===== src/rtl/count_seq_arb.sv =====
// count_seq_arb: round-robin sequencer that owns the load/data/direction pins of a shared up/down counter
module count_seq_arb #(
  parameter int WIDTH = 4
) (
  input  logic             clock,
  input  logic             resetn,
  input  logic [1:0]       req_valid,
  output logic [1:0]       req_ready,
  input  logic [WIDTH-1:0] req_start0,
  input  logic [WIDTH-1:0] req_start1,
  input  logic [WIDTH-1:0] req_target0,
  input  logic [WIDTH-1:0] req_target1,
  input  logic [1:0]       req_dir,
  output logic [1:0]       done,
  output logic             busy,
  input  logic [WIDTH-1:0] count,
  output logic [WIDTH-1:0] data_in,
  output logic             load,
  output logic             up_down
);
  typedef enum logic [1:0] {IDLE, LOAD, RUN} state_t;
  state_t state_q, state_d;
  logic [WIDTH-1:0] start_q, start_d, target_q, target_d, hold_q, hold_d;
  logic dir_q, dir_d, id_q, id_d, rr_q, rr_d;
  logic [1:0] done_q, done_d, gnt;
  assign gnt = &req_valid ? (rr_q ? 2'b01 : 2'b10) : req_valid;
  assign req_ready = (state_q == IDLE) ? gnt : 2'b00;
  assign busy = state_q != IDLE;
  assign done = done_q;
  // next state and counter control; the counter has no enable, so idle parks it by reloading hold_q
  always_comb begin
    state_d = state_q;
    start_d = start_q;
    target_d = target_q;
    hold_d = hold_q;
    dir_d = dir_q;
    id_d = id_q;
    rr_d = rr_q;
    done_d = 2'b00;
    load = 1'b1;
    data_in = hold_q;
    up_down = 1'b1;
    unique case (state_q)
      IDLE: if (|gnt) begin
        start_d = gnt[1] ? req_start1 : req_start0;
        target_d = gnt[1] ? req_target1 : req_target0;
        dir_d = gnt[1] ? req_dir[1] : req_dir[0];
        id_d = gnt[1];
        rr_d = gnt[1];
        state_d = LOAD;
      end
      LOAD: begin
        data_in = start_q;
        up_down = dir_q;
        state_d = RUN;
      end
      RUN: begin
        data_in = target_q;
        up_down = dir_q;
        load = count == target_q;
        if (count == target_q) begin
          hold_d = target_q;
          done_d = id_q ? 2'b10 : 2'b01;
          state_d = IDLE;
        end
      end
      default: state_d = IDLE;
    endcase
  end
  // state registers; reset discards any in-flight command and gives requester 0 the first tie
  always_ff @(posedge clock or negedge resetn) begin
    if (!resetn) begin
      state_q <= IDLE;
      start_q <= '0;
      target_q <= '0;
      hold_q <= '0;
      dir_q <= 1'b1;
      id_q <= 1'b0;
      rr_q <= 1'b1;
      done_q <= 2'b00;
    end else begin
      state_q <= state_d;
      start_q <= start_d;
      target_q <= target_d;
      hold_q <= hold_d;
      dir_q <= dir_d;
      id_q <= id_d;
      rr_q <= rr_d;
      done_q <= done_d;
    end
  end
endmodule


===== config.mk =====
export PLATFORM = ihp-sg13g2
export DESIGN_NAME = count_seq_arb
export DESIGN_NICKNAME = d
export VERILOG_FILES = /design/src/rtl/count_seq_arb.sv
export SDC_FILE = /design/constraint.sdc
export NUM_CORES = 1
export LEC_CHECK = 0
export BUFFER_PORTS_ARGS = -buffer_cell sg13g2_buf_2
export CELL_PAD_IN_SITES_DETAIL_PLACEMENT = 2
export CELL_PAD_IN_SITES_GLOBAL_PLACEMENT = 2
export CORE_MARGIN = 20
export CORE_UTILIZATION = 30
export CTS_CLUSTER_DIAMETER = 200
export DETAILED_ROUTE_END_ITERATION = 7
export HOLD_SLACK_MARGIN = 0.03
export PLACE_DENSITY = 0.87
export SLEW_MARGIN = 20
export SYNTH_ARGS = -nofsm -noshare
export SYNTH_HDL_FRONTEND = slang
export SYNTH_SLANG_ARGS = --single-unit

===== constraint.sdc =====
create_clock -name clock -period 1.2 [get_ports clock]
set_clock_uncertainty 0.2 [all_clocks]
set_input_delay 0.36 -clock clock [delete_from_list [all_inputs] [get_ports clock]]
set_output_delay 0.36 -clock clock [all_outputs]
set_load 0.05 [all_outputs]

==> results of run 1 <==
[kinds of logic after synthesis]
logic type | synth area share (%)
mux | 24.90
xor+xnor | 3.162
flops | 50.69
compound gates | 8.597
buf+inv | 3.854
simple gates | 8.794
[cell usage after synthesis, types with 2 or more instances]
master / count / area [um2]
o21ai_1: 11 / 99.79
inv_1: 5 / 27.22
mux2_2: 2 / 39.92
mux2_1: 23 / 417.3
a21oi_1: 5 / 45.36
nor2_1: 8 / 58.06
dfrbpq_1: 19 / 930.8
nand2_1: 3 / 21.77
nand2b_1: 4 / 36.29
buf_1: 3 / 21.77
xnor2_1: 4 / 58.06
[worst register-to-register path, stage delays in order (launching register included)]
cell,delay [ns]
dfrbpq_2,0.21
xnor2_1,0.12
nand4_1,0.18
nand2_2,0.08
buf_2,0.08
buf_2,0.06
buf_1,0.07
buf_1,0.08
buf_2,0.08
buf_2,0.07
o21ai_1,0.06
[repair_timing]
action                                  CTS  global route
pin swaps                                13             7
hold endpoints to repair                  0             0
gates resized for setup                  38            11
setup buffers                            11             9
endpoints found under the setup margin   24            25
[how the worst min path moves through the flow]
stage,from,end,slack (ns)
finish,id_q,done[0],0.10
global route,id_q,done[0],0.11
CTS,id_q,done[0],0.08
detailed placement,id_q,done[0],0.07
global placement,id_q,done[0],0.05
floorplan,id_q,done[0],0.04
[sequential cells by signal, indices dropped and copies added (netlist names)]
| name | cells |
|---|---|
| target_q | 4 |
| id_q | 1 |
| done | 2 |
| start_q | 4 |
| rr_q | 1 |
| dir_q | 1 |
| hold_q | 4 |
| state_q | 2 |
[report_power, final]
group	switching (mW)	internal, mW
clock network	0.174	0.175
registers	0.177	1.28
logic	1.15	1.13
total	1.50	2.58
[layout make-up]
cell class / count / area share (%)
timing repair buffer: 75 / 32.95
inverter: 6 / 1.715
clock buffer: 7 / 2.939
multi-input combinational: 65 / 30.43
clock inverter: 1 / 0.1837
sequential: 19 / 31.78
[stage by stage]
step	instances	utilization [%]	instance area (um2)	power (mW)	hold slack (ns)
2_1_floorplan	94	-	1969	2.558	0.03667
3_3_place_gp	150	44.12	2464	2.955	0.05374
3_5_place_dp	150	44.12	2464	3.034	0.06960
4_1_cts	167	50.84	2840	3.828	0.08029
5_1_grt	173	53.05	2963	4.234	0.1052
6_report	173	53.05	2963	4.079	0.1011
[layer usage]
metal,GRT usage [%],vias to the layer above,wire length [um]
Metal3,8.900,24,3008
Metal1,-,494,-
Metal4,0.2377,0,154
Metal2,17.76,569,3850
Metal5,0,-,0
==> impl_metrics.toml, run 1 <==
[status]
outcome = "complete, but fails checks"
failed_checks = "negative setup slack"

[synthesis]
postSynthNetCount = 120
mapped_avg_cell_area_um2 = 19.53
synthesis.area_mm2 = 0.001836
synth-seq-cells = 19
synth-warning-count = 1
postSynthCellCount = 94
netlist-cell-type-count = 18
synth_ff_type = "dfrbpq_1"
synth_sequential_area_ratio_pct = 50.69

[critical_path]
ff2ff_setup_slack_ns = -0.24
path_common_cell = "nor2_2"
start_kind = "flop"
worst_r2r_path_depth = 10
cp_num_buf_inv = 3
crit_path_start = "state_q[1]"
critPathMaxFanout = 5
critical_path_required_ns = 0.64
critical_path_arrival_ns = 0.93
reg2reg_to = "state_q[1]"
crit-reg2reg-launch = "target_q[2]"
critPathMaxStageDelay_ns = 0.20
setup.worst_path.end_class = "output pin"
endpoint = "req_ready[1]"
path_depth = 5
crit_chain = "buf_4, nor2_2, inv_2, nor2_2, buf_8"
critical_path.slowest_cell = "dfrbpq_2"
critPathKind = "reg2out"
cp_top_family = "buffers and inverters"

[die]
initial_core_utilization_pct = 32.88
die_y_um = 118.2
dieArea_mm2 = 0.01398
core_mm2 = 0.005585
tap-cell-count = 0
num_io_pins = 37
die_w_um = 118.2
floorplan.rows = 19

[global_routing]
track_usage_pct = 6.428
wire_length_of_the_first_global_routing_pass_um = 9237
number_of_global_route_vias_before_repair = 1131
grt_max_degree = 9
globalRoute.totalOverflow = 0
grt_antenna_before_repair = 0

[route]
finalWirelength_um = 7014
wl_per_cell_um = 40.54
drt_pre_antenna_iters = 4
via_per_instance_ratio = 6.283
routed-via-count = 1087
remaining_design_rule_violation_count = 0
detail_route.iter0.violations = 66
antenna_left = 0

[timing]
setup_ws_ns = -0.2854
max_slew_violation_count = 0
setup-violations-final = 25
tightestPinTransition_ns = 0.2140
slew_headroom_pct = 91.46
timing.setup.tns_ns = -4.108
achievable_freq_mhz = 673.2
timing_hold_violations_final = 0
period_share_pct = 123.8
fanout_violations = 0
min_period_ns = 1.485
grt_setup_unrepaired = "yes"

[placement]
dpl.hpwl_um = 3792
portBuffers = 36
placer_congestion = 0.5365
dp_worst_setup_slack_ns = -0.2778

[clocking]
cts_num_sinks = 19
cts-buffers-inserted = 5
cts-root-buf = "buf_4"
tritoncts = "built"
cts.reportedPaths.clkPinSlew_ns = 0.04
clkLatencyLatePin_ns = 0.20
hold_buffers = 0
cts.htree.levels = 2
clock_buffer_depth = 2

[power]
cellPowerDensity_mw_per_mm2 = 1377
p_leak_nw = 190.7
vdd_drop_max_mv = 8.409

[hold_path]
class_of_the_most_critical_hold_timing_path = "reg2reg"
min_delay_path_depth = 1

[finish]
syn_to_final_growth_pct = 61.36
drive_gt1_share_pct = 51.45
antenna-diode-count = 0
layout.cells.most_common_list = "buf_2 (32), mux2_1 (23), buf_1 (22)"
register_area_um2 = 941.7
mostFrequentLayoutCell = "buf_2"
finalNetCount = 198
multiInputGateArea_um2 = 901.8
nFillCells = 336

[flow_run]
maxCapViolations = 0
Note: power is estimated with default switching activity, not from simulation.
==> inputs of run 2 (changes only) <==
Settings changed: ABC_AREA set to 1, CELL_PAD_IN_SITES_DETAIL_PLACEMENT 2 to unset, CELL_PAD_IN_SITES_GLOBAL_PLACEMENT 2 to unset, CORE_UTILIZATION 30 to 45, SLEW_MARGIN 20 to 0.
==> run 2 against run 1 <==
Against the previous run:
- the run still ends with negative setup slack unresolved
- first-iteration DRC count is 23% higher
- highest routed layer is now Metal5
- global-route usage down 0.60 points
- combinational power fell by 13%
- clock power fell by 37%
- cell count up 9.2%
- largest power group unchanged
- largest cell class is now sequential cells
- clock-buffer cell count fell by 2
- critical path type unchanged
- via count shrank 2.1%
- wire length shrank 34%
- register-to-register slack gained 0.28 ns
==> impl_metrics.toml, run 2 <==
[die]
num_io_pins = 37
die_y_um = 102.7
core_mm2 = 0.003538
dieArea_mm2 = 0.01055
floorplan.rows = 15
tap-cell-count = 0
die_w_um = 102.7
initial_core_utilization_pct = 50.00

[placement]
dpl.hpwl_um = 3346
placer_congestion = 0.5222
portBuffers = 36
placed_cell_area_mm2 = 0.002322
placed_cells_incl_taps = 176
dp_worst_setup_slack_ns = -0.2620

[status]
failed_checks = "negative setup slack"
outcome = "complete, but fails checks"

[finish]
finish.utilization_pct = 77.49
syn_to_final_growth_pct = 54.97
mostFrequentLayoutCell = "buf_2"
fin_area_mm2 = 0.002742
final_cell_count_no_fill = 189
finalNetCount = 216
register_area_um2 = 936.2
multiInputGateArea_um2 = 733.0
largest_registers = "hold_q x4, start_q x4, target_q x4"
nFillCells = 140
antenna-diode-count = 0
layout.cells.most_common_list = "buf_2 (37), buf_1 (20), nand2_1 (18)"
drive_gt1_share_pct = 44.97

[global_routing]
wire_length_of_the_first_global_routing_pass_um = 6703
track_usage_pct = 5.830
grt_antenna_before_repair = 0
number_of_global_route_vias_before_repair = 1070
globalRoute.totalOverflow = 0
grt_max_degree = 9

[timing]
holdWs_ns = 0.06948
achievable_freq_mhz = 659.9
setup_ws_ns = -0.3154
timing.setup.tns_ns = -2.455
fanout_violations = 0
min_period_ns = 1.515
timing_hold_violations_final = 0
tightestPinTransition_ns = 0.1627
max_slew_violation_count = 0
grt_setup_unrepaired = "yes"
period_share_pct = 126.3
slew_headroom_pct = 93.51
setup-violations-final = 9

[synthesis]
postSynthNetCount = 142
netlist_top_cells_area = "dfrbpq_1 (53%), nand2_1 (8.2%), a22oi_1 (7.4%)"
area_share_of_the_leading_cell_type_in_the_synthesized_netlist_pct = 52.63
synthMostInstantiatedCell = "inv_1"
mapped_avg_cell_area_um2 = 15.25
postSynthCellCount = 116
synthesis.area_mm2 = 0.001769
synth.top_cells.by_count = "inv_1 (21), nand2_1 (20), dfrbpq_1 (19), a22oi_1 (12), a21oi_1 (10)"
synth-warning-count = 1
synth_top_area_cell = "dfrbpq_1"
netlist-cell-type-count = 17
synth-seq-cells = 19
synth_sequential_area_ratio_pct = 52.63
synth_ff_type = "dfrbpq_1"

[route]
finalWirelength_um = 4601
routed-via-count = 1064
detail_route.wirelength.metal2_um = 2586
route.metal3.wl_um = 1788
wl_per_cell_um = 24.34
via_per_instance_ratio = 5.630
metal4_wirelength_um = 195
antenna_left = 0
detail_route.iter0.violations = 81
remaining_design_rule_violation_count = 0
drt_pre_antenna_iters = 4

[critical_path]
critical_path_arrival_ns = 0.96
critPathMaxFanout = 5
critical_path_required_ns = 0.64
critPathKind = "reg2out"
setup.worst_path.end_class = "output pin"
start_kind = "flop"

[hold_path]
class_of_the_most_critical_hold_timing_path = "reg2reg"

[clocking]
cts_num_sinks = 19
clock_buffer_depth = 2
cts.reportedPaths.clkPinSlew_ns = 0.06
cts.htree.levels = 2
cts-buffers-inserted = 5
cts-root-buf = "buf_2"
hold_buffers = 0
tritoncts = "built"
clkLatencyLatePin_ns = 0.19

[power]
p_leak_nw = 78.02
design_power_total_mw = 3.561
cellPowerDensity_mw_per_mm2 = 1299
vdd_drop_max_mv = 9.038

[flow_run]
maxCapViolations = 0
run 2: cell count changes after synthesis, moves of 2 or more:
cell / change
mux2_2: -2
nand2_2: +3
buf_1: -3
inv_1: +16
a21oi_1: +5
nand2b_1: -3
nand2_1: +17
nor2_1: -3
o21ai_1: -3
nand3_1: +5
a22oi_1: +12
mux2_1: -23
run 2: timing repair:
item                       4_1_cts  5_1_grt
setup buffers                    7        2
gates cloned                     0        0
hold endpoints to repair         0        0
gates resized for setup         25       22
pin swaps                       10       10
setup endpoints to repair       18       18
run 2: final timing paths:
| check | end | cells after the start | slack (ns) | start |
|---|---|---|---|---|
| max | up_down | 8 | -0.32 | state_q[0] |
| min | done[0] | 1 | 0.07 | id_q |
| max reg2reg | hold_q[3] | 7 | 0.04 | target_q[0] |
| min reg2reg | done[0] | 1 | 0.07 | id_q |
| max in group asynchronous | target_q[3] | 2 | 0.42 | resetn |
| min in group asynchronous | target_q[2] | 1 | 0.18 | resetn |
run 2: final cells by class:
type	instances	share of cell area (%)
Clock buffer	5	1.655
Clock inverter	1	0.1985
Inverter	21	5.295
Multi-Input combinational cell	72	26.74
Sequential cell	19	34.15
Timing Repair Buffer	71	31.97
run 2: kinds of logic after synthesis:
group / share of synthesized area (%)
and+or+nand+nor: 16.82
AOI/OAI and AO/OA: 17.31
buffers and inverters: 9.951
DFF: 52.63
xor gates and xnor gates: 3.283
run 2: critical path, stage by stage, from the launching register on:
cell and delay [ns]:
dfrbpq_2 0.22, inv_2 0.04, nor2_2 0.10, inv_2 0.05, nand2b_1 0.06, buf_8 0.08, buf_2 0.07, nand2_2 0.06
buf_8 0.10
run 2: per-layer routing:
layer | share of wire (%) | vias up | global-route usage (%)
Metal5 | 0.67 | - | 0
Metal4 | 4.2 | 4 | 0
Metal1 | - | 539 | -
Metal2 | 56 | 486 | 15.68
Metal3 | 39 | 35 | 8.580
run 2: power breakdown:
| part | switching [mW] | internal [mW] | total, mW |
|---|---|---|---|
| Clock | 0.133 | 0.0854 | 0.218 |
| Sequential | 0.116 | 1.24 | 1.36 |
| Combinational | 1.04 | 0.944 | 1.99 |
==> inputs of run 3 (changes only) <==
Settings changed: PLACE_DENSITY 0.87 to 0.8.
==> run 3 against run 2 <==
Against the previous run:
- the flow still finishes with violations (negative setup slack)
- design area rose by 0.93%
- critical path type is now in2out
- clock power rose by 5%
- non-clock buffer count rose by 8
==> impl_metrics.toml, run 3 (same netlist as run 2, synthesis figures left out) <==
[finish]
finalNetCount = 224
largest_registers = "hold_q x4, start_q x4, target_q x4"
fin_area_mm2 = 0.002767
final_cell_count_no_fill = 197
syn_to_final_growth_pct = 56.41
antenna-diode-count = 0
mostFrequentLayoutCell = "buf_2"
layout.cells.most_common_list = "buf_2 (40), buf_1 (28), inv_1 (16), dfrbpq_1 (16), nand2_1 (14)"
drive_gt1_share_pct = 45.18

[critical_path]
worst_r2r_path_depth = 11
crit-reg2reg-launch = "state_q[0]"
critPathKind = "in2out"
critical_path_required_ns = 0.64
critPathMaxFanout = 2
setup.worst_path.end_class = "output pin"
start_kind = "primary input"
reg2reg_to = "id_q"
ff2ff_setup_slack_ns = -0.10
critical_path_arrival_ns = 1.02

[timing]
timing_hold_violations_final = 0
setup-violations-final = 16
achievable_freq_mhz = 633.2
fanout_violations = 0
setup_ws_ns = -0.3793
grt_setup_unrepaired = "yes"
max_slew_violation_count = 0
min_period_ns = 1.579
tightestPinTransition_ns = 0.1551
slew_headroom_pct = 93.81
period_share_pct = 131.6

[power]
netSwitchingPower_mw = 1.307
power.share.clock_pct = 6.6
p_leak_nw = 75.41
cellPowerDensity_mw_per_mm2 = 1248
vdd_drop_max_mv = 16.19
combinationalPowerShare_pct = 53.6
internal-power_mw = 2.145
pwr-share-seq_pct = 39.7
design_power_total_mw = 3.452
switching_part_of_the_total_power_pct = 37.86

[clocking]
clock_buffer_depth = 2
cts-buffers-inserted = 5
hold_buffers = 0
cts.htree.levels = 2
cts_num_sinks = 19
clkLatencyLatePin_ns = 0.20
cts.reportedPaths.clkPinSlew_ns = 0.05
cts-root-buf = "buf_2"
tritoncts = "built"

[status]
failed_checks = "negative setup slack"
outcome = "complete, but fails checks"

[die]
num_io_pins = 37
core_mm2 = 0.003538
dieArea_mm2 = 0.01055
floorplan.rows = 15
initial_core_utilization_pct = 50.00
die_w_um = 102.7
tap-cell-count = 0
die_y_um = 102.7

[placement]
placer_congestion = 0.5235
placed_cells_incl_taps = 173
dpl.hpwl_um = 3064
portBuffers = 36
placed_cell_area_mm2 = 0.002281
dp_worst_setup_slack_ns = -0.3008

[route]
drt_pre_antenna_iters = 4
antenna_left = 0
detail_route.wirelength.metal2_um = 2865
detail_route.iter0.violations = 119
routed-via-count = 1148
via_per_instance_ratio = 5.827
route.metal3.wl_um = 1885
wl_per_cell_um = 25.36
metal4_wirelength_um = 244
remaining_design_rule_violation_count = 0
finalWirelength_um = 4995

[flow_run]
maxCapViolations = 0

[global_routing]
number_of_global_route_vias_before_repair = 1065
track_usage_pct = 5.947
grt_max_degree = 9
wire_length_of_the_first_global_routing_pass_um = 6818
globalRoute.totalOverflow = 0
grt_antenna_before_repair = 0

[hold_path]
worstHoldStart = "id_q"
min_delay_worst_endpoint = "done[0]"
class_of_the_most_critical_hold_timing_path = "reg2reg"
min_delay_path_depth = 1
## run 3: changes by cell type in the layout (fill, tap and decap cells not counted), moves of 2 or more
cell	previous run	this run
nand2_1	18	14
buf_1	20	28
buf_2	37	40
nand2_2	5	9
buf_4	8	6
## run 3: worst max-delay path by stage
stage	from	end	slack, ns	cells after the start
6_report	count[3]	load	-0.38	6
5_1_grt	target_q[3]	load	-0.44	5
4_1_cts	state_q[1]	data_in[0]	-0.31	4
3_5_place_dp	count[2]	load	-0.30	5
3_3_place_gp	count[2]	load	-0.26	5
2_1_floorplan	count[2]	load	-0.31	3
## run 3: layout make-up
type / count / area [um2]
multi-input cells: 72 / 753.0
inverters: 21 / 139.7
repair buffers: 79 / 887.2
clock buffers: 5 / 45.36
flip-flops and latches: 19 / 936.2
clock inverters: 1 / 5.443
fillers: 138 / 771.1
## run 3: through the flow
step,utilization (%),setup TNS [ns],hold WS (ns)
finish,78.21,-2.591,0.07100
global route,78.21,-3.911,0.09227
CTS,72.36,-3.467,0.07285
detailed placement,64.46,-2.761,0.05745
global placement,64.46,-2.107,0.05311
floorplan,-,-1.761,0.04066
## run 3: worst max-delay path, stage by stage
cell     delay, ns
buf_16        0.06
xnor2_1       0.10
nand2_2       0.09
buf_1         0.09
o21ai_1       0.15
buf_4         0.18
## run 3: power by group through the flow
stage | clock, mW | combinational, mW | sequential [mW]
floorplan | 0 | 0.938 | 1.34
global placement | 0 | 1.30 | 1.35
detailed placement | 0 | 1.34 | 1.35
CTS | 0.224 | 1.61 | 1.35
global route | 0.248 | 1.98 | 1.39
finish | 0.229 | 1.85 | 1.37
## run 3: routing by layer
layer,up-vias,part of all wire [%],track usage [%]
Metal2,543,57,16.19
Metal5,-,0,0
Metal4,0,4.9,0
Metal3,49,38,8.614
Metal1,556,-,-
## run 3: timing repair
action                     in CTS  in global routing
setup endpoints to repair      16                 24
resized for setup              24                 27
setup buffers                  11                 13
hold endpoints to repair        0                  0
pin swaps                       9                 14
